**src/rtl/hazard_ctrl_pkg.sv**
```systemverilog
// rtl/hazard_ctrl_pkg.sv - shared pipeline defines for hazard control
package hazard_ctrl_pkg;

    typedef enum logic [1:0] {
        ST_RUN      = 2'd0,
        ST_MEM_WAIT = 2'd1,
        ST_FAULT    = 2'd2
    } hz_state_e;

    localparam int TIMEOUT_DEF = 255;
    localparam int CNT_W_DEF   = 16;

    // x0 is hardwired zero, so a load targeting it never creates a dependency
    function automatic logic load_use_hit(
        input logic       memread,
        input logic [4:0] rd,
        input logic [4:0] rs1,
        input logic [4:0] rs2
    );
        return memread && (rd != 5'd0) && ((rd == rs1) || (rd == rs2));
    endfunction

endpackage

```
**src/rtl/sat_counter.sv**
```systemverilog
// rtl/sat_counter.sv - saturating event counter
module sat_counter #(
    parameter int W = 16
) (
    input  logic         clk_i,
    input  logic         rst_i,
    input  logic         inc_i,
    output logic [W-1:0] cnt_o
);

    always_ff @(posedge clk_i) begin
        if (rst_i) begin
            cnt_o <= '0;
        end else if (inc_i && (cnt_o != {W{1'b1}})) begin
            cnt_o <= cnt_o + W'(1);
        end
    end

endmodule

```
**src/rtl/hazard_ctrl.sv**
```systemverilog
// rtl/hazard_ctrl.sv - pipeline stall/flush control with memory-timeout fault
module hazard_ctrl
    import hazard_ctrl_pkg::*;
#(
    parameter int TIMEOUT = TIMEOUT_DEF,
    parameter int CNT_W   = CNT_W_DEF
) (
    input  logic             clk_i,
    input  logic             rst_i,
    input  logic             idex_memread_i,
    input  logic [4:0]       idex_rd_i,
    input  logic [4:0]       ifid_rs1_i,
    input  logic [4:0]       ifid_rs2_i,
    input  logic             branch_taken_i,
    input  logic             dmem_req_i,
    input  logic             dmem_ready_i,
    output logic             pc_write_o,
    output logic             ifid_stall_o,
    output logic             ifid_flush_o,
    output logic             idex_bubble_o,
    output logic             pipe_freeze_o,
    output logic             fault_o,
    output logic [CNT_W-1:0] stall_cnt_o,
    output logic [CNT_W-1:0] flush_cnt_o
);

    localparam logic [7:0] TIMEOUT_W = 8'(TIMEOUT);

    hz_state_e  state, state_next;
    logic [7:0] wait_cnt;
    logic       mem_stall;
    logic       load_use;

    assign mem_stall = dmem_req_i && !dmem_ready_i && (state != ST_FAULT);
    assign load_use  = load_use_hit(idex_memread_i, idex_rd_i, ifid_rs1_i, ifid_rs2_i);
    assign fault_o   = (state == ST_FAULT);

    always_ff @(posedge clk_i) begin
        if (rst_i) begin
            state    <= ST_RUN;
            wait_cnt <= 8'd0;
        end else begin
            state <= state_next;
            if (state == ST_RUN && state_next == ST_MEM_WAIT) begin
                wait_cnt <= 8'd0;
            end else if (state == ST_MEM_WAIT) begin
                wait_cnt <= wait_cnt + 8'd1;
            end
        end
    end

    always_comb begin
        state_next = state;
        case (state)
            ST_RUN:      if (mem_stall) state_next = ST_MEM_WAIT;
            ST_MEM_WAIT: begin
                if (dmem_ready_i) begin
                    state_next = ST_RUN;
                end else if (wait_cnt == TIMEOUT_W) begin
                    state_next = ST_FAULT;
                end
            end
            ST_FAULT:    state_next = ST_FAULT;
            default:     state_next = ST_RUN;
        endcase
    end

    // Priority: reset drain > fault > memory stall > load-use > branch
    always_comb begin
        pc_write_o    = 1'b1;
        ifid_stall_o  = 1'b0;
        ifid_flush_o  = 1'b0;
        idex_bubble_o = 1'b0;
        pipe_freeze_o = 1'b0;
        if (rst_i) begin
            pc_write_o    = 1'b0;
            ifid_flush_o  = 1'b1;
            idex_bubble_o = 1'b1;
        end else if (state == ST_FAULT) begin
            pc_write_o    = 1'b0;
            ifid_stall_o  = 1'b1;
            pipe_freeze_o = 1'b1;
        end else if (mem_stall) begin
            pc_write_o    = 1'b0;
            ifid_stall_o  = 1'b1;
            pipe_freeze_o = 1'b1;
        end else if (load_use) begin
            pc_write_o    = 1'b0;
            ifid_stall_o  = 1'b1;
            idex_bubble_o = 1'b1;
        end else if (branch_taken_i) begin
            ifid_flush_o  = 1'b1;
        end
    end

    sat_counter #(.W(CNT_W)) u_stall_cnt (
        .clk_i (clk_i),
        .rst_i (rst_i),
        .inc_i (!pc_write_o && (state != ST_FAULT)),
        .cnt_o (stall_cnt_o)
    );

    sat_counter #(.W(CNT_W)) u_flush_cnt (
        .clk_i (clk_i),
        .rst_i (rst_i),
        .inc_i (ifid_flush_o && !rst_i),
        .cnt_o (flush_cnt_o)
    );

endmodule

```
**config.mk**
```make
export PLATFORM = asap7
export DESIGN_NAME = hazard_ctrl
export DESIGN_NICKNAME = d
export VERILOG_FILES = /design/src/rtl/hazard_ctrl_pkg.sv /design/src/rtl/sat_counter.sv /design/src/rtl/hazard_ctrl.sv
export SDC_FILE = /design/constraint.sdc
export NUM_CORES = 1
export LEC_CHECK = 0
export BUFFER_PORTS_ARGS = -buffer_cell BUFx3_ASAP7_75t_R
export CORE_ASPECT_RATIO = 1.1
export CORE_MARGIN = 1
export CORE_UTILIZATION = 56
export CORNER = TC
export DETAILED_ROUTE_END_ITERATION = 12
export GPL_ROUTABILITY_DRIVEN = 0
export HOLD_SLACK_MARGIN = 15.0
export PLACE_DENSITY_LB_ADDON = 0.3
export SLEW_MARGIN = 10
export SYNTH_ARGS = -nofsm -noshare
export SYNTH_HDL_FRONTEND = slang
export SYNTH_HIERARCHICAL = 1
export SYNTH_MINIMUM_KEEP_SIZE = 0
export SYNTH_SLANG_ARGS = --single-unit
export TNS_END_PERCENT = 50
```
**constraint.sdc**
```tcl
# times in ps, capacitances in fF
create_clock -name clk_i -period 451 [get_ports clk_i]
set_input_delay 67.65 -clock clk_i [delete_from_list [all_inputs] [get_ports clk_i]]
set_output_delay 67.65 -clock clk_i [all_outputs]
set_load 10 [all_outputs]
```
**asap7_excerpts/config.mk**
```make
# Some lines of asap7/config.mk
# A value set with ?= is a default, which the design's own settings replace.
export DONT_USE_CELLS          = *x1p*_ASAP7* *xp*_ASAP7*
export DONT_USE_CELLS          += SDF* ICG*
export IO_PLACER_H             ?= M4
export IO_PLACER_V             ?= M5
export MIN_ROUTING_LAYER       ?= M2
export MIN_CLK_ROUTING_LAYER   ?= M4
export MAX_ROUTING_LAYER       ?= M7
```
**asap7_excerpts/tech.lef**
```lef
# Some lines of asap7/lef/asap7_tech_1x_201209.lef
LAYER M1
  TYPE ROUTING ;
  DIRECTION VERTICAL ;
  PITCH 0.036 ;
  WIDTH 0.018 ;
END M1
LAYER M2
  TYPE ROUTING ;
  DIRECTION HORIZONTAL ;
  WIDTH 0.018 ;
  PITCH 0.045 0.036 ;
END M2
LAYER M3
  TYPE ROUTING ;
  DIRECTION VERTICAL ;
  PITCH 0.036 ;
  WIDTH 0.018 ;
END M3
LAYER M4
  TYPE ROUTING ;
  DIRECTION HORIZONTAL ;
  PITCH 0.048 ;
  WIDTH 0.024 ;
END M4
LAYER M5
  TYPE ROUTING ;
  DIRECTION VERTICAL ;
  PITCH 0.048 ;
  WIDTH 0.024 ;
END M5
LAYER M6
  TYPE ROUTING ;
  DIRECTION HORIZONTAL ;
  PITCH 0.064 ;
  WIDTH 0.032 ;
END M6
LAYER M7
  TYPE ROUTING ;
  DIRECTION VERTICAL ;
  PITCH 0.064 ;
  WIDTH 0.032 ;
  TYPE ROUTING ;
  DIRECTION VERTICAL ;
END M7
# Some lines of asap7/lef/asap7sc7p5t_28_R_1x_220121a.lef
SITE asap7sc7p5t
  CLASS CORE ;
  SIZE 0.054 BY 0.270 ;
END asap7sc7p5t
```
**asap7_excerpts/setRC.tcl**
```tcl
# Some lines of asap7/setRC.tcl
# Resistance in kohm and capacitance in fF, per um of wire. Final timing uses extracted values instead.
set_layer_rc -layer M2 -resistance 4.62311E-02 -capacitance 1.84542E-01
set_layer_rc -layer M3 -resistance 3.63251E-02 -capacitance 1.53955E-01
set_layer_rc -layer M4 -resistance 2.03083E-02 -capacitance 1.89434E-01
set_layer_rc -layer M5 -resistance 1.93005E-02 -capacitance 1.71593E-01
set_layer_rc -layer M6 -resistance 1.18619E-02 -capacitance 1.76146E-01
set_layer_rc -layer M7 -resistance 1.25311E-02 -capacitance 1.47030E-01
set_wire_rc -signal -resistance 3.23151E-02 -capacitance 1.73323E-01
set_wire_rc -clock -resistance 5.13971E-02 -capacitance 1.44549E-01
```
**asap7_excerpts/cells.lib**
```liberty
/* Excerpt of the cell library that the flow read, with its values unchanged. It holds, for a
   selection of cell families, the type with the most instances after synthesis (run 1). It also
   covers part of the worst setup path after layout (run 1). Delay tables are given for some arcs of
   that path, cut to the rows and columns near its slews and loads. Of an arc's conditions, only
   those that set its delay on the path are kept. Further tables are examples, with their first few
   index points only. Units and nominal conditions, the same in each file, are given once.
   Everything else is left out. */
/* asap7/lib/NLDM/asap7sc7p5t_AO_RVT_TT_nldm_211120.lib.gz */
library (asap7sc7p5t_AO_RVT_TT_nldm_211120) {
  delay_model : table_lookup;
  capacitive_load_unit (1,ff);
  leakage_power_unit : "1pW";
  time_unit : "1ps";
  voltage_unit : "1V";
  nom_temperature : 25;
  nom_voltage : 0.7;
  operating_conditions (PVT_0P7V_25C) {
    process : 1;
    temperature : 25;
    voltage : 0.7;
  }
  lu_table_template (delay_template_7x7_x1) {
    variable_1 : input_net_transition;
    variable_2 : total_output_net_capacitance;
  }
  cell (AOI22x1_ASAP7_75t_R) {
    area : 0.1458;
    pin (Y) {
      direction : output;
      function : "(!A1 * !B1) + (!A1 * !B2) + (!A2 * !B1) + (!A2 * !B2)";
      timing () {
        related_pin : "A1";
        timing_sense : negative_unate;
        timing_type : combinational;
        when : "(A2 * !B1 * B2)";
        cell_fall (delay_template_7x7_x1) {
          index_1 ("80, 160");
          index_2 ("2.88, 5.76");
          values ( \
            "27.7855, 38.6413", \
            "36.0388, 50.0609" \
          );
        }
      }
    }
    pin (A1) {
      direction : input;
      capacitance : 1.07125;
    }
    pin (A2) {
      direction : input;
      capacitance : 1.20547;
    }
    pin (B1) {
      direction : input;
      capacitance : 0.977455;
    }
    pin (B2) {
      direction : input;
      capacitance : 1.12135;
    }
  }
}
/* asap7/lib/NLDM/asap7sc7p5t_INVBUF_RVT_TT_nldm_220122.lib.gz */
library (asap7sc7p5t_INVBUF_RVT_TT_nldm_211120) {
  cell (INVx1_ASAP7_75t_R) {
    area : 0.04374;
    leakage_power () {
      value : 51.1588;
    }
    pin (Y) {
      direction : output;
      function : "!A";
    }
    pin (A) {
      direction : input;
      capacitance : 0.619928;
    }
  }
}
/* asap7/lib/NLDM/asap7sc7p5t_OA_RVT_TT_nldm_211120.lib.gz */
library (asap7sc7p5t_OA_RVT_TT_nldm_211120) {
  lu_table_template (delay_template_7x7_x1) {
    variable_1 : input_net_transition;
    variable_2 : total_output_net_capacitance;
  }
  cell (OA21x2_ASAP7_75t_R) {
    area : 0.10206;
    pin (Y) {
      direction : output;
      function : "(A1 * B) + (A2 * B)";
      timing () {
        related_pin : "A2";
        timing_sense : positive_unate;
        timing_type : combinational;
        cell_rise (delay_template_7x7_x1) {
          index_1 ("20, 40");
          index_2 ("5.76, 11.52");
          values ( \
            "35.1427, 46.9353", \
            "40.6171, 52.3912" \
          );
        }
      }
    }
    pin (A1) {
      direction : input;
      capacitance : 0.554684;
    }
    pin (A2) {
      direction : input;
      capacitance : 0.584891;
    }
    pin (B) {
      direction : input;
      capacitance : 0.572654;
    }
  }
}
/* asap7/lib/NLDM/asap7sc7p5t_SEQ_RVT_TT_nldm_220123.lib */
library (asap7sc7p5t_SEQ_RVT_TT_nldm_220123) {
  lu_table_template (delay_template_7x7) {
    variable_1 : input_net_transition;
    variable_2 : total_output_net_capacitance;
  }
  power_lut_template (passive_power_template_7x1) {
    variable_1 : input_transition_time;
  }
  cell (DFFHQNx1_ASAP7_75t_R) {
    area : 0.2916;
    leakage_power () {
      value : 229.737;
    }
    pin (QN) {
      direction : output;
      function : "IQN";
      timing () {
        related_pin : "CLK";
        timing_sense : non_unate;
        timing_type : rising_edge;
        cell_rise (delay_template_7x7) {
          index_1 ("40, 80");
          index_2 ("2.88, 5.76, 11.52");
          values ( \
            "70.0953, 83.3979, 107.046", \
            "77.5282, 90.8352, 114.478" \
          );
        }
      }
    }
    pin (CLK) {
      direction : input;
      capacitance : 0.474736;
      internal_power () {
        when : "(!D * !QN)";
        fall_power (passive_power_template_7x1) {
          index_1 ("5, 10, 20");
          values ( \
            "0.573837, 0.570405, 0.564506" \
          );
        }
      }
    }
    pin (D) {
      direction : input;
      capacitance : 0.558822;
    }
    ff (IQN,IQNN) {
      clocked_on : "CLK";
      next_state : "!D";
    }
  }
}
/* asap7/lib/NLDM/asap7sc7p5t_SIMPLE_RVT_TT_nldm_211120.lib.gz */
library (asap7sc7p5t_SIMPLE_RVT_TT_nldm_211120) {
  lu_table_template (delay_template_7x7_x1) {
    variable_1 : input_net_transition;
    variable_2 : total_output_net_capacitance;
  }
  cell (AND5x1_ASAP7_75t_R) {
    area : 0.11664;
    pin (Y) {
      direction : output;
      function : "(A * B * C * D * E)";
      timing () {
        related_pin : "C";
        timing_sense : positive_unate;
        timing_type : combinational;
        cell_rise (delay_template_7x7_x1) {
          index_1 ("10, 20, 40");
          index_2 ("5.76, 11.52, 23.04");
          values ( \
            "60.15, 83.6899, 129.354", \
            "62.0912, 85.6268, 131.294", \
            "65.6967, 89.2544, 134.928" \
          );
        }
      }
    }
    pin (A) {
      direction : input;
      capacitance : 0.515454;
    }
    pin (B) {
      direction : input;
      capacitance : 0.467662;
    }
    pin (C) {
      direction : input;
      capacitance : 0.466734;
    }
    pin (D) {
      direction : input;
      capacitance : 0.468173;
    }
    pin (E) {
      direction : input;
      capacitance : 0.505024;
    }
  }
  cell (NAND2x1_ASAP7_75t_R) {
    area : 0.08748;
    pin (Y) {
      direction : output;
      function : "(!A) + (!B)";
      timing () {
        related_pin : "B";
        timing_sense : negative_unate;
        timing_type : combinational;
        cell_rise (delay_template_7x7_x1) {
          index_1 ("10, 20, 40");
          index_2 ("0.72, 1.44, 2.88");
          values ( \
            "10.162, 13.1686, 19.0423", \
            "13.3084, 16.7799, 22.6515", \
            "17.7759, 22.5123, 29.8862" \
          );
        }
      }
    }
    pin (A) {
      direction : input;
      capacitance : 0.990183;
    }
    pin (B) {
      direction : input;
      capacitance : 0.990331;
    }
  }
  cell (NOR2x1_ASAP7_75t_R) {
    area : 0.08748;
    leakage_power () {
      value : 82.0628;
    }
    pin (Y) {
      direction : output;
      function : "(!A * !B)";
      timing () {
        related_pin : "B";
        timing_sense : negative_unate;
        timing_type : combinational;
        cell_rise (delay_template_7x7_x1) {
          index_1 ("10, 20, 40");
          index_2 ("0.72, 1.44, 2.88");
          values ( \
            "9.71345, 12.7294, 18.3724", \
            "12.2779, 15.8252, 21.623", \
            "15.6756, 20.4139, 27.8606" \
          );
        }
      }
    }
    pin (A) {
      direction : input;
      capacitance : 1.00136;
    }
    pin (B) {
      direction : input;
      capacitance : 1.01718;
    }
  }
  cell (XNOR2x1_ASAP7_75t_R) {
    area : 0.17496;
    leakage_power () {
      value : 232.348;
    }
    pin (Y) {
      direction : output;
      function : "(A * B) + (!A * !B)";
    }
    pin (A) {
      direction : input;
      capacitance : 1.51956;
    }
    pin (B) {
      direction : input;
      capacitance : 1.51635;
    }
  }
  cell (XNOR2x2_ASAP7_75t_R) {
    area : 0.16038;
    pin (Y) {
      direction : output;
      function : "(A * B) + (!A * !B)";
      timing () {
        related_pin : "B";
        timing_sense : negative_unate;
        timing_type : combinational;
        when : "!A";
        cell_fall (delay_template_7x7_x1) {
          index_1 ("20, 40");
          index_2 ("1.44, 2.88");
          values ( \
            "38.2382, 41.883", \
            "42.1618, 45.8018" \
          );
        }
      }
    }
    pin (A) {
      direction : input;
      capacitance : 0.972655;
    }
    pin (B) {
      direction : input;
      capacitance : 0.940348;
    }
  }
}
```
* After elaboration in Yosys (flattened, before gate mapping)
Index checks and enable logic that the tools add are counted.
** Word-level totals
- Bits of input ports :: 21
- Word-level logic and storage cells :: 55
- Output and inout port bits :: 38
- Register bits :: 42
** Operators by class
- $add $sub $neg :: 3
- Reductions and logical operators :: 16
- Eq/ne operators :: 9
- Muxes and demuxes :: 23
** Operators by type and width (number)
- adder 16 x 1 -> 16 bit (second input constant) :: 2
- != test 16 bit (second input constant) :: 2
- two-way mux 1 bit :: 19
- == test 5 bit :: 2
- logical AND 1 bit :: 9
- adder 8 x 1 -> 8 bit (second input constant) :: 1
- == test 8 bit (second input constant) :: 1
- two-way mux 2 bit :: 3
- case mux 2 bit (3 select lines) :: 1
- nonzero test 5 bit :: 1
- == test 2 x 1 -> 1 bit (second input constant) :: 2
- zero test 1 bit :: 3
- == test 2 bit (second input constant) :: 1
- zero test 2 bit :: 1
- != test 2 bit (second input constant) :: 1
- OR reduction 2 bit :: 1
- logical OR 1 bit :: 1

* Depth between registers and ports, before layout
Gate-level depths: netlist (run 1).
- Depth in word-level cells :: 10
- Gate-level depth with buffers :: 9
- Mapped depth without buffers :: 8

* By module
Netlist (run 1), hierarchy kept.
** Modules (own cells, without submodules)
- sat_counter :: sequential area each 4.666 µm², cells an instance 95, instances 2, area an instance 13.078 µm²
- hazard_ctrl :: sequential area each 2.916 µm², cells an instance 77, instances 1, area an instance 10.075 µm²

* Worst setup path before layout (run 1)
OpenSTA, ideal clock, no wires.
- Kind :: input port to flip-flop
- From :: in ifid_rs2_i[4]
- To :: reg u_stall_cnt.cnt_o[14]
- Path slack :: 76.0 ps
- Arrival :: 353.9 ps
- Library setup time :: 21.1 ps
- Required time :: 429.9 ps
- Path buffers :: 1
- Cell stages on the path :: 9
- Cells stage by stage :: XOR2x2 OR5x1 AOI21x1 OA21x2 BUFx3 AND5x1 AND5x1 XNOR2x2 NOR2x1
** Between the ends
- Word-level cells in the longest chain between the ends :: 10
** RTL lines
- from (decl) :: RTL line hazard_ctrl.sv:13 : input logic [4:0] ifid_rs2_i,
- == test 5 bit :: RTL line hazard_ctrl_pkg.sv:20 : return memread && (rd != 5'd0) && ((rd == rs1) || (rd == rs2));
- logical OR 1 bit :: RTL line hazard_ctrl_pkg.sv:20
- logical AND 1 bit :: RTL line hazard_ctrl_pkg.sv:20
- two-way mux 1 bit :: RTL line hazard_ctrl.sv:87 : end else if (load_use) begin
- two-way mux 1 bit :: RTL line hazard_ctrl.sv:83 : end else if (mem_stall) begin
- two-way mux 1 bit :: RTL line hazard_ctrl.sv:79 : end else if (state == ST_FAULT) begin
- two-way mux 1 bit :: RTL line hazard_ctrl.sv:75 : if (rst_i) begin
- zero test 1 bit :: RTL line hazard_ctrl.sv:99 : .inc_i (!pc_write_o && (state != ST_FAULT)),
- logical AND 1 bit :: RTL line hazard_ctrl.sv:99
- logical AND 1 bit :: RTL line sat_counter.sv:14 : end else if (inc_i && (cnt_o != {W{1'b1}})) begin
- to (signal assigned) :: RTL line sat_counter.sv:15 : cnt_o <= cnt_o + W'(1);
- to (decl) :: RTL line sat_counter.sv:8 : output logic [W-1:0] cnt_o
Every way passes these cells.
A chain may end at the register's enable or synchronous reset.

* Final worst setup path (run 1)
- From :: reg state[0]
- To :: reg u_stall_cnt.cnt_o[14]
** Between the ends
- Word-level cells in the longest chain between the ends :: 8
- Elaborated cells on any way between the ends :: 9
- Classes of those cells :: 2 x eq/ne; 3 x mux; 4 x reduce/logical
** RTL lines
- from (decl) :: RTL line hazard_ctrl.sv:29 : hz_state_e state, state_next;
- from (signal assigned) :: RTL line hazard_ctrl.sv:43 : state <= state_next;
- != test 2 bit :: RTL line hazard_ctrl.sv:34, hazard_ctrl.sv:99
- logical AND 1 bit :: RTL line hazard_ctrl.sv:34 : assign mem_stall = dmem_req_i && !dmem_ready_i && (state != ST_FAULT);
- two-way mux 1 bit :: RTL line hazard_ctrl.sv:83
- two-way mux 1 bit :: RTL line hazard_ctrl.sv:79
- two-way mux 1 bit :: RTL line hazard_ctrl.sv:75
- zero test 1 bit :: RTL line hazard_ctrl.sv:99
- logical AND 1 bit (*) :: RTL line hazard_ctrl.sv:99
- logical AND 1 bit (*) :: RTL line sat_counter.sv:14
Mark *: on every way between the ends. The rest lies on a longest branch, timed or not.

* Use of the excerpt's cells after synthesis (run 1)
** Instances and area
- DFFHQNx1 :: number 42, total area 12.247 µm²
- INVx1 :: number 34, total area 1.487 µm²
- NOR2x1 :: number 24, total area 2.100 µm²
- XNOR2x1 :: number 18, total area 3.149 µm²
- XNOR2x2 :: number 8, total area 1.283 µm²
- NAND2x1 :: number 5, total area 0.437 µm²
- AND5x1 :: number 4, total area 0.467 µm²
- OA21x2 :: number 2, total area 0.204 µm²
- AOI22x1 :: number 1, total area 0.146 µm²
- other types (23) :: number 129, total area 14.711 µm²
- total :: number 267, total area 36.231 µm²

* Cell delays on the worst setup path of the routed design (run 1)
With extracted wires. A load is pins plus wire; the timer also models wire resistance, so a delay can differ from the table's value at that load.
** Launch
- Kind :: flip-flop to flip-flop
- Clock arrival at the launching flip-flop :: 55.9 ps
** Arcs
- DFFHQNx1 :: pins CLK to QN, transitions rise to rise, wire delay to the input 0.0 ps, input slew 43.1 ps, fanout 11, load capacitance 8.75 fF, arc delay 95.8 ps, arrival at the output 151.7 ps
- AOI22x1 :: pins A1 to Y, transitions rise to fall, wire delay to the input 0.9 ps, input slew 89.5 ps, fanout 4, load capacitance 3.05 fF, arc delay 29.3 ps, arrival at the output 182.0 ps
- NAND2x1 :: pins B to Y, transitions fall to rise, wire delay to the input 0.4 ps, input slew 37.4 ps, fanout 2, load capacitance 1.69 fF, arc delay 23.0 ps, arrival at the output 205.4 ps
- OA21x2 :: pins A2 to Y, transitions rise to rise, wire delay to the input 0.1 ps, input slew 25.4 ps, fanout 9, load capacitance 6.33 fF, arc delay 37.6 ps, arrival at the output 243.0 ps
- AND5x1 :: pins C to Y, transitions rise to rise, wire delay to the input 0.7 ps, input slew 34.2 ps, fanout 4, load capacitance 2.45 fF, arc delay 51.1 ps, arrival at the output 294.8 ps
- AND5x1 :: pins D to Y, transitions rise to rise, wire delay to the input 0.1 ps, input slew 31.2 ps, fanout 1, load capacitance 1.04 fF, arc delay 45.5 ps, arrival at the output 340.3 ps
- XNOR2x2 :: pins B to Y, transitions rise to fall, wire delay to the input 0.1 ps, input slew 20.3 ps, fanout 1, load capacitance 1.09 fF, arc delay 37.4 ps, arrival at the output 377.8 ps
- NOR2x1 :: pins B to Y, transitions fall to rise, wire delay to the input 0.1 ps, input slew 10.6 ps, fanout 1, load capacitance 0.81 fF, arc delay 10.2 ps, arrival at the output 388.1 ps
** At the end point
- Arrival :: 388.2 ps
- Required time :: 491.0 ps
- Path slack :: 102.8 ps

==> load_flow_metrics.sql, run 1 <==
INSERT INTO impl_metrics (metric_group, metric, value, unit) VALUES
('sta', 'timing.fmax', '2.87', 'GHz'),
('clock_network', 'tritoncts', 'built', ''),
('power_and_ir_drop', 'p_clk_share', '29.9', '%'),
('drt', 'detail_route.vias_per_cell', '6.22', ''),
('cells_and_area', 'multi_input_comb_area', '21.5', 'um2'),
('power_and_ir_drop', 'power.switching', '0.0593', 'mW'),
('critical_path', 'cp_delay_by_family_top', 'simple AND/OR/NAND/NOR gates', ''),
('global_route', 'grt_max_degree', '37', ''),
('status', 'status', 'finished, final reports clean', ''),
('power_and_ir_drop', 'internal_power', '0.147', 'mW'),
('critical_path', 'criticalPathCategory', 'flop to flop', ''),
('global_route', 'grt_usage', '7.91', '%'),
('drt', 'drt_total_wl', '593', 'um'),
('global_route', 'grt_first_pass_wirelength', '1040', 'um'),
('cells_and_area', 'area_delta_synth_final', '19.1', '%'),
('sta', 'postLayoutSetupSlackWorst', '103', 'ps'),
('critical_path', 'reg2regPathDepth', '7', ''),
('synthesis', 'yosysUniqueCellTypes', '32', ''),
('clock_network', 'ctsRootBufferMaster', 'BUFx2', ''),
('clock_network', 'clkSlewWorstSetupHoldPaths', '43', 'ps'),
('critical_path', 'crit_cells', '7', ''),
('sta', 'period_needed', '348', 'ps'),
('sta', 'final_min_period_over_clock_period', '77.2', '%'),
('synthesis', 'cell_count_after_synthesis', '267', ''),
('sta', 'finalHoldViolations', '0', ''),
('critical_path', 'end_kind', 'flop', ''),
('drt', 'wire_per_inst', '1.54', 'um'),
('synthesis', 'ys_seq_elements', '42', ''),
('power_and_ir_drop', 'p_seq_share', '54.4', '%'),
('cells_and_area', 'register_area', '12.2', 'um2'),
('critical_path', 'cp_cell_sequence', 'AOI22x1 > NAND2x1 > OA21x2 > AND5x1 > AND5x1 > XNOR2x2 > NOR2x1', ''),
('cells_and_area', 'drive_gt1_share', '40.8', '%'),
('sta', 'timing_worst_slew_pin_value', '195', 'ps'),
('global_route', 'vias_in_the_first_global_route', '2426', ''),
('synthesis', 'syn_area_per_cell', '0.136', 'um2'),
('drt', 'total_number_of_vias', '2402', ''),
('drt', 'drt.antenna.violating_nets', '0', ''),
('floorplanning', 'core_region_area', '61.7', 'um2'),
('floorplanning', 'floorplan.die_area', '101', 'um2'),
('synthesis', 'yosysSeqAreaShare', '33.8', '%'),
('cells_and_area', 'num-nets-final', '346', ''),
('sta', 'finalSetupViolations', '0', ''),
('cells_and_area', 'n_fill_cell', '336', ''),
('critical_path', 'cpMaxStageDelayCell', 'DFFHQNx1', ''),
('cells_and_area', 'count_of_placed_standard_cells_in_the_final_layout_fillers_left_out', '386', ''),
('synthesis', 'postSynth.asyncResetShare', '0', '%'),
('critical_path', 'worstPathArrival', '388', 'ps'),
('sta', 'skew', '6.46', 'ps'),
('floorplanning', 'pin_count', '59', ''),
('clock_network', 'post_cts_hold_buffer_count', '0', ''),
('synthesis', 'syn-cell-area', '36.2', 'um2'),
('place', 'buffer_ports.inserted', '58', ''),
('cells_and_area', 'final_core_utilization', '70.0', '%'),
('critical_path', 'cp_common_cell', 'AND5x1', ''),
('power_and_ir_drop', 'power.switching_fraction', '28.7', '%'),
('place', 'place_hpwl', '473', 'um'),
('critical_path', 'worstPathRequired', '491', 'ps'),
('power_and_ir_drop', 'power_per_cell_area', '4790', 'nW/um2'),
('sta', 'slew_viol_final', '0', ''),
('hold_path', 'hp-start', 'dmem_ready_i', ''),
('clock_network', 'post_cts_resized', '0', ''),
('place', 'dpl.cell_count', '378', ''),
('clock_network', 'cts_htree_levels', '2', ''),
('place', 'detailedPlace.worstSlack', '59.9', 'ps'),
('cells_and_area', 'insertedDiodeCount', '0', ''),
('critical_path', 'cp.buffers_inverters', '0', ''),
('drt', 'drc', '0', ''),
('power_and_ir_drop', 'power.total', '0.207', 'mW'),
('global_route', 'grt_overflow_total', '0', ''),
('drt', 'dr.first_iter.drc_count', '45', ''),
('sta', 'max_slew_margin', '39.0', '%');
==> synthesized netlist by cell type (11+ instances only) <==
cell       n  share of area [%]
AND3x1    12                2.9
DFFHQNx1  42                 34
INVx1     34                4.1
NOR2x1    24                5.8
NOR2x2    18                7.2
OR4x1     11                3.1
XNOR2x1   18                8.7
XOR2x2    12                5.3
==> cells by family (layout without fill, tap and decap cells) <==
| logic type | count (synthesis) | in the layout | synth area share [%] |
|---|---|---|---|
| buffers and inverters | 46 | 105 | 6.92 |
| xor gates and xnor gates | 38 | 38 | 17.5 |
| and+or+nand+nor | 121 | 121 | 35.6 |
| AOI/OAI and AO/OA | 20 | 20 | 6.16 |
| DFF | 42 | 42 | 33.8 |
==> cell usage in the layout, fill, tap and decap left out, drive strengths merged <==
cell type   n
AND2        5
AND3       19
AND4       16
AND5        4
AO21        4
AO22        1
AOI21       8
AOI22       1
BUF        66
DFFHQN     42
INV        39
NAND2       5
NOR2       42
NOR3        4
OA21        2
OAI21       4
OR2         1
OR3         8
OR4        12
OR5         5
XNOR2      26
XOR2       12
==> registers in the layout (all words and copies together), names as in the netlist <==
register / cells
state: 2
u_flush_cnt/cnt_o: 16
u_stall_cnt/cnt_o: 16
wait_cnt: 8
==> layer usage <==
metal,GRT usage [%],wire length [um],up-vias
M7,0,0,-
M6,0,0,0
M5,2.59,23,0
M4,4.70,62,32
M3,15.3,299,112
M2,16.2,207,1279
M1,-,-,979
==> worst register-to-register path: cells and delay by family (launching register included) <==
family           cells  stage delay (ps)
AO/OA/AOI/OAI        2               68
XOR/XNOR             1               37
flip-flops           1               96
AND/OR/NAND/NOR      4              131
==> worst max-delay path by stage <==
stage	start	to	slack (ps)
2_1_floorplan	ifid_rs2_i[4]	u_stall_cnt/cnt_o[14]$_SDFFE_PP0P_	76
3_3_place_gp	idex_rd_i[4]	u_stall_cnt/cnt_o[14]$_SDFFE_PP0P_	64
3_5_place_dp	idex_rd_i[4]	u_stall_cnt/cnt_o[14]$_SDFFE_PP0P_	60
4_1_cts	state[0]$_SDFF_PP0_	u_stall_cnt/cnt_o[14]$_SDFFE_PP0P_	104
5_1_grt	state[0]$_SDFF_PP0_	u_stall_cnt/cnt_o[14]$_SDFFE_PP0P_	92
6_report	state[0]$_SDFF_PP0_	u_stall_cnt/cnt_o[14]$_SDFFE_PP0P_	103
==> per-stage QoR <==
stage / hold slack [ps] / instance area, um2
6_report: 28.0 / 43.2
4_1_cts: 27.3 / 43.2
2_1_floorplan: 62.4 / 36.2
5_1_grt: 24.2 / 43.2
3_5_place_dp: 65.6 / 42.4
3_3_place_gp: 64.8 / 42.4
==> power groups by stage <==
stage,sequential (mW),clock [mW],combinational (mW)
floorplan,0.117,0,0.0242
global placement,0.118,0,0.0321
detailed placement,0.118,0,0.0324
CTS,0.113,0.0629,0.0324
global route,0.113,0.0655,0.0334
finish,0.113,0.0619,0.0323
==> cell type report <==
cell class / count / area share [%]
Timing Repair Buffer: 60 / 12.2
Clock inverter: 2 / 0.439
Sequential cell: 42 / 28.4
Multi-Input combinational cell: 179 / 49.8
Inverter: 37 / 3.89
Clock buffer: 6 / 1.32
Tap cell: 60 / 4.05
No activity file was read; power rests on OpenSTA's default activity.
==> inputs of run 2 (changes only) <==
- CORE_UTILIZATION: 56 -> 50
- clock period: 451 -> 302 ps (I/O delays scaled with it)
==> run 2 against run 1 <==
- largest power group unchanged
- clock skew fell by 0.58 ps
- non-clock buffer count rose by 15
- register-to-register slack got worse by 95 ps
- worst hold slack worse by 9.5 ps
- global-route usage down 0.83 points
- final area up 5.2%
- utilization shrank 4.7 points
- sequential cell count unchanged
- clock power increased by 100%
- largest cell class unchanged
- first-iteration DRC count is 16% lower
==> load_flow_metrics.sql, run 2 (same netlist as run 1, synthesis figures left out) <==
INSERT INTO impl_metrics (metric_group, metric, value, unit) VALUES
('floorplanning', 'row_count', '32', ''),
('drt', 'drc', '0', ''),
('critical_path', 'critPathLaunch', 'state[1]$_SDFF_PP0_', ''),
('critical_path', 'cp_cell_sequence', 'INVx3 > AOI22x1 > NAND2x1 > OA21x2 > AND5x2 > AND5x1 > XNOR2x2 > NOR2x1', ''),
('critical_path', 'setup.reg_to_reg.worst_slack', '8', 'ps'),
('flow_run', 'max_cap_viol_count', '0', ''),
('critical_path', 'cp_delay_by_family_top', 'simple AND/OR/NAND/NOR gates', ''),
('place', 'buffer_ports.inserted', '58', ''),
('floorplanning', 'width_of_the_die', '10.1', 'um'),
('cells_and_area', 'area_delta_synth_final', '25.3', '%'),
('sta', 'finalHoldViolations', '0', ''),
('cells_and_area', 'mostFrequentLayoutCells', 'BUFx3, DFFHQNx1, INVx1', ''),
('power_and_ir_drop', 'power_per_cell_area', '7580', 'nW/um2'),
('drt', 'detailroute.wirelength.m4', '60', 'um'),
('critical_path', 'crit_cells', '8', ''),
('sta', 'skew', '5.88', 'ps'),
('critical_path', 'cp.buffers_inverters', '1', ''),
('power_and_ir_drop', 'vdd_drop_max', '2210', 'uV'),
('critical_path', 'critical_path.max_stage_delay', '68', 'ps'),
('clock_network', 'cts.sink_count', '42', ''),
('drt', 'detail_route.vias_per_cell', '6.05', ''),
('global_route', 'grt_usage', '7.08', '%'),
('critical_path', 'worstPathArrival', '335', 'ps'),
('cells_and_area', 'most_common_cell_after_layout_fill_and_taps_aside', 'BUFx3', ''),
('drt', 'top_metal_layer_carrying_routed_signals', 'M5', ''),
('drt', 'total_number_of_vias', '2451', ''),
('critical_path', 'cp-endpoint', 'u_stall_cnt/cnt_o[14]$_SDFFE_PP0P_', ''),
('critical_path', 'reg2regPathDepth', '8', ''),
('drt', 'm3_length', '301', 'um'),
('clock_network', 'ctsRootBufferMaster', 'BUFx2', ''),
('sta', 'max_slew_margin', '64.8', '%'),
('hold_path', 'min_delay_path_class', 'primary input to flop', ''),
('cells_and_area', 'n_fill_cell', '345', ''),
('floorplanning', 'pin_count', '59', ''),
('drt', 'wire_per_inst', '1.52', 'um'),
('place', 'place_hpwl', '480', 'um'),
('critical_path', 'end_kind', 'flop', ''),
('drt', 'drt_total_wl', '614', 'um'),
('sta', 'worst_hold_slack', '18.5', 'ps'),
('sta', 'timing.fmax', '3.40', 'GHz'),
('critical_path', 'r2r-start', 'state[1]$_SDFF_PP0_', ''),
('cells_and_area', 'num-nets-final', '361', ''),
('critical_path', 'cpMaxStageDelayCell', 'DFFHQNx1', ''),
('drt', 'dr.first_iter.drc_count', '38', ''),
('critical_path', 'worst-path-max-fanout', '4', ''),
('cells_and_area', 'final_core_utilization', '65.3', '%'),
('critical_path', 'worstPathRequired', '344', 'ps'),
('drt', 'detailedRoute.firstPassIterationCount', '4', ''),
('global_route', 'vias_in_the_first_global_route', '2390', ''),
('power_and_ir_drop', 'leakagePower', '44.8', 'nW'),
('clock_network', 'tritoncts', 'built', ''),
('sta', 'final_min_period_over_clock_period', '97.3', '%'),
('global_route', 'grt_max_degree', '37', ''),
('clock_network', 'clock_tree.buffer_depth', '2', ''),
('sta', 'period_needed', '294', 'ps'),
('sta', 'timing_worst_slew_pin_value', '113', 'ps'),
('critical_path', 'start_kind', 'flop', ''),
('clock_network', 'later_pin_clock_latency_in_the_skew_report', '56', 'ps'),
('floorplanning', 'initial_utilization', '52.1', '%'),
('cells_and_area', 'insertedDiodeCount', '0', ''),
('sta', 'finalSetupViolations', '0', ''),
('clock_network', 'cts_htree_levels', '2', ''),
('cells_and_area', 'drive_gt1_share', '44.3', '%'),
('global_route', 'grt_first_pass_wirelength', '1040', 'um'),
('clock_network', 'clkSlewWorstSetupHoldPaths', '41', 'ps'),
('global_route', 'grt_overflow_total', '0', ''),
('drt', 'route.layer.m2.wl', '236', 'um'),
('drt', 'drt.antenna.violating_nets', '0', ''),
('critical_path', 'criticalPathCategory', 'flop to flop', ''),
('floorplanning', 'die_height', '10.9', 'um'),
('critical_path', 'r2r_end', 'u_stall_cnt/cnt_o[14]$_SDFFE_PP0P_', ''),
('status', 'status', 'finished, final reports clean', ''),
('sta', 'slew_viol_final', '0', ''),
('sta', 'grt_setup_unrepaired', 'true', ''),
('cells_and_area', 'biggest_regs', 'u_flush_cnt/cnt_o (16), u_stall_cnt/cnt_o (16), wait_cnt (8)', ''),
('floorplanning', 'core_region_area', '69.5', 'um2'),
('floorplanning', 'floorplan.die_area', '111', 'um2'),
('clock_network', 'cts_inserted_buffers', '5', '');
==> run 2: cell types whose count changed in the layout (fill, tap and decap cells not counted), moves of 2 or more <==
cell and change:
AND5x1 -2, BUFx6f +2, AND5x2 +2, BUFx3 +12
==> run 2: report_power, final <==
group	leakage [nW]	switching, mW	internal (mW)	total [mW]
registers	9.21	0.00208	0.166	0.168
clock network	1.49	0.0598	0.0657	0.125
logic	34.1	0.0290	0.0220	0.0510
total	44.8	0.0908	0.253	0.344
==> run 2: how the worst min path moves through the flow <==
stage | start | end | depth (start not counted)
final | rst_i | state[0]$_SDFF_PP0_ | 3
after global routing | rst_i | state[0]$_SDFF_PP0_ | 3
after CTS | rst_i | state[0]$_SDFF_PP0_ | 3
after detailed placement | state[1]$_SDFF_PP0_ | state[0]$_SDFF_PP0_ | 1
after global placement | state[1]$_SDFF_PP0_ | state[0]$_SDFF_PP0_ | 1
after floorplan | rst_i | state[1]$_SDFF_PP0_ | 1
==> run 2: tightest hold or removal path, stage by stage <==
cell,delay (ps)
BUFx3,14
INVx1,15
AND4x1,21
==> run 2: layer usage <==
metal / vias to the layer above / GRT usage, %
M4: 25 / 3.93
M1: 1008 / -
M7: - / 0
M6: 0 / 0
M3: 105 / 13.8
M5: 0 / 1.76
M2: 1313 / 15.1
==> run 2: metrics by stage <==
step	worst slack, ps	power [mW]	std cells	area, um2	setup TNS (ps)
after global routing	-0.805	0.351	405	45.4	-0.805
after detailed placement	-42.2	0.226	394	44.0	-495
after floorplan	-38.3	0.212	267	36.6	-255
final	8.15	0.344	405	45.4	0
after CTS	1.06	0.345	404	45.3	0
after global placement	-39.9	0.226	394	44.0	-433
==> run 2: timing repair <==
item | CTS | global route
endpoints found under the setup margin | 2 | 4
endpoints found under the hold margin | 1 | 0
gates resized for setup | 1 | 1
hold buffers | 1 | 0
pin swaps | 0 | 6
setup buffers | 1 | 1
==> run 2: area by class of cell <==
cell class                 count  area, um2  area share (%)
timing repair buffer          75       6.66            14.7
tap                           64       1.87            4.11
inverter                      37       1.68            3.69
clock buffer                   7       1.01            2.22
multi-input combinational    179       21.8            48.1
clock inverter                 1      0.102           0.225
sequential                    42       12.2            27.0
==> inputs of run 3 (changes only) <==
==> constraint.sdc (replaced) <==
# times in ps, capacitances in fF
create_clock -name clk_i -period 302 [get_ports clk_i]
set_input_delay 60.4 -clock clk_i [delete_from_list [all_inputs] [get_ports clk_i]]
set_output_delay 60.4 -clock clk_i [all_outputs]
set_load 10 [all_outputs]
==> run 3 against run 2 <==
- combinational power up 10%
- maximum frequency decreased by 1.8%
- die area stayed put
- largest cell class unchanged
- sequential cell count did not move
- clock skew shrank 0.19 ps
- sequential power about the same
- setup slack worse by 5.4 ps
- worst hold slack gained 7.8 ps
- count of clock-buffer cells in the layout grew 1
==> load_flow_metrics.sql, run 3 (same netlist as run 1, synthesis figures left out) <==
INSERT INTO impl_metrics (metric_group, metric, value, unit) VALUES
('status', 'status', 'finished, final reports clean', ''),
('place', 'place_hpwl', '493', 'um'),
('global_route', 'grt_overflow_total', '0', ''),
('power_and_ir_drop', 'vdd_drop_max', '2570', 'uV'),
('critical_path', 'worstPathArrival', '239', 'ps'),
('cells_and_area', 'drive_gt1_share', '45.5', '%'),
('drt', 'total_number_of_vias', '2501', ''),
('drt', 'detailroute.wirelength.m4', '68', 'um'),
('drt', 'm3_length', '321', 'um'),
('power_and_ir_drop', 'leakagePower', '47.0', 'nW'),
('sta', 'skew', '5.69', 'ps'),
('floorplanning', 'initial_utilization', '52.1', '%'),
('critical_path', 'worstPathRequired', '242', 'ps'),
('clock_network', 'cts_htree_levels', '2', ''),
('drt', 'drc', '0', ''),
('critical_path', 'worst-path-max-fanout', '3', ''),
('cells_and_area', 'biggest_regs', 'u_flush_cnt/cnt_o (16), u_stall_cnt/cnt_o (16), wait_cnt (8)', ''),
('drt', 'drt.antenna.violating_nets', '0', ''),
('cells_and_area', 'num-nets-final', '365', ''),
('cells_and_area', 'multi_input_comb_area', '22.2', 'um2'),
('clock_network', 'clock_tree.buffer_depth', '2', ''),
('cells_and_area', 'insertedDiodeCount', '0', ''),
('drt', 'dr.first_iter.drc_count', '58', ''),
('hold_path', 'min_delay_path_class', 'primary input to flop', ''),
('drt', 'drt_total_wl', '629', 'um'),
('critical_path', 'start_kind', 'primary input', ''),
('sta', 'period_needed', '299', 'ps'),
('clock_network', 'tritoncts', 'built', ''),
('drt', 'wire_per_inst', '1.54', 'um'),
('cells_and_area', 'finalInstanceArea', '46.8', 'um2'),
('clock_network', 'cts_inserted_buffers', '5', ''),
('global_route', 'vias_in_the_first_global_route', '2528', ''),
('cells_and_area', 'mostFrequentLayoutCells', 'BUFx3, DFFHQNx1, INVx1', ''),
('critical_path', 'criticalPathCategory', 'primary input to primary output', ''),
('sta', 'finalSetupViolations', '0', ''),
('sta', 'finalHoldViolations', '0', ''),
('drt', 'detail_route.vias_per_cell', '6.11', ''),
('sta', 'final_min_period_over_clock_period', '99.1', '%'),
('power_and_ir_drop', 'power.total', '0.316', 'mW'),
('cells_and_area', 'register_area', '12.2', 'um2'),
('cells_and_area', 'n_fill_cell', '376', ''),
('power_and_ir_drop', 'power_per_cell_area', '6750', 'nW/um2'),
('cells_and_area', 'most_common_cell_after_layout_fill_and_taps_aside', 'BUFx3', ''),
('clock_network', 'ctsRootBufferMaster', 'BUFx2', ''),
('floorplanning', 'die_height', '10.9', 'um'),
('clock_network', 'later_pin_clock_latency_in_the_skew_report', '54', 'ps'),
('sta', 'timing_worst_slew_pin_value', '105', 'ps'),
('cells_and_area', 'area_delta_synth_final', '29.3', '%'),
('cells_and_area', 'final_core_utilization', '67.4', '%'),
('clock_network', 'cts.sink_count', '42', ''),
('floorplanning', 'row_count', '32', ''),
('place', 'buffer_ports.inserted', '58', ''),
('sta', 'postLayoutSetupSlackWorst', '2.75', 'ps'),
('clock_network', 'clkSlewWorstSetupHoldPaths', '37', 'ps'),
('place', 'detailedPlace.worstSlack', '-55.0', 'ps'),
('floorplanning', 'floorplan.die_area', '111', 'um2'),
('place', 'placed_area', '44.4', 'um2'),
('flow_run', 'max_cap_viol_count', '0', ''),
('drt', 'detailedRoute.firstPassIterationCount', '2', ''),
('critical_path', 'end_kind', 'primary output', ''),
('floorplanning', 'pin_count', '59', ''),
('floorplanning', 'width_of_the_die', '10.1', 'um'),
('drt', 'route.layer.m2.wl', '223', 'um'),
('global_route', 'grt_first_pass_wirelength', '1070', 'um'),
('sta', 'max_slew_margin', '67.2', '%'),
('sta', 'timing.fmax', '3.34', 'GHz'),
('sta', 'grt_setup_unrepaired', 'true', ''),
('global_route', 'grt_usage', '7.28', '%'),
('floorplanning', 'core_region_area', '69.5', 'um2'),
('global_route', 'grt_max_degree', '37', ''),
('sta', 'slew_viol_final', '0', '');
run 3: cell count changes in the layout (fill, tap and decap cells not counted), moves of 2 or more:
| cell | before | now |
|---|---|---|
| BUFx3 | 72 | 63 |
| BUFx12f | 0 | 3 |
| AND5x1 | 2 | 0 |
| BUFx4f | 0 | 4 |
| BUFx6f | 2 | 10 |
| AND5x2 | 2 | 4 |
run 3: routing by layer:
layer	vias to the layer above	global-route usage, %	part of all wire (%)
M5	0	2.03	2.5
M7	-	0	0
M2	1330	14.6	35
M1	1013	-	-
M3	131	14.8	51
M6	0	0	0
M4	27	4.16	11
run 3: area by class of cell:
cell class / instances / share of cell area [%]
well taps: 64 / 3.98
inverters: 37 / 3.58
clock buffers: 8 / 1.62
flip-flops and latches: 42 / 26.1
repair buffers: 79 / 17.3
multi-input cells: 179 / 47.4
run 3: power breakdown:
| part | leakage, nW | switching [mW] | internal, mW | total, mW |
|---|---|---|---|---|
| registers | 9.21 | 0.00214 | 0.166 | 0.168 |
| clock network | 0.853 | 0.0520 | 0.0400 | 0.0920 |
| logic | 36.9 | 0.0296 | 0.0267 | 0.0563 |
run 3: repair_timing:
action                                  CTS  global route
endpoints found under the setup margin    8            11
pin swaps                                 8            19
setup buffers                             1             2
resized for setup                        10            20
hold endpoints to repair                  0             0
hold buffers                              0             0
run 3: path summary, 6_finish.rpt:
kind                            depth (start not counted)  slack [ps]                               start                                 end
worst max register to register                          8          10                 state[1]$_SDFF_PP0_  u_stall_cnt/cnt_o[14]$_SDFFE_PP0P_
worst min-delay path                                    3          26                        dmem_ready_i                 state[1]$_SDFF_PP0_
worst min register to register                          3          65  u_stall_cnt/cnt_o[15]$_SDFFE_PP0P_  u_stall_cnt/cnt_o[15]$_SDFFE_PP0P_
worst max-delay path                                    7           3                        idex_rd_i[4]                       idex_bubble_o
run 3: critical path, cell delays in order:
cell,delay (ps)
BUFx12f,13
XOR2x2,25
OR5x1,53
AOI21x1,18
BUFx3,22
AO21x1,21
BUFx6f,24
run 3: metrics by stage:
stage / hold WS (ps) / TNS (ps) / std cells
floorplan: 55.1 / -499 / 267
global placement: 63.9 / -877 / 399
detailed placement: 65.8 / -958 / 399
CTS: 25.3 / 0 / 408
global route: 22.5 / -7.35 / 409
finish: 26.3 / 0 / 409
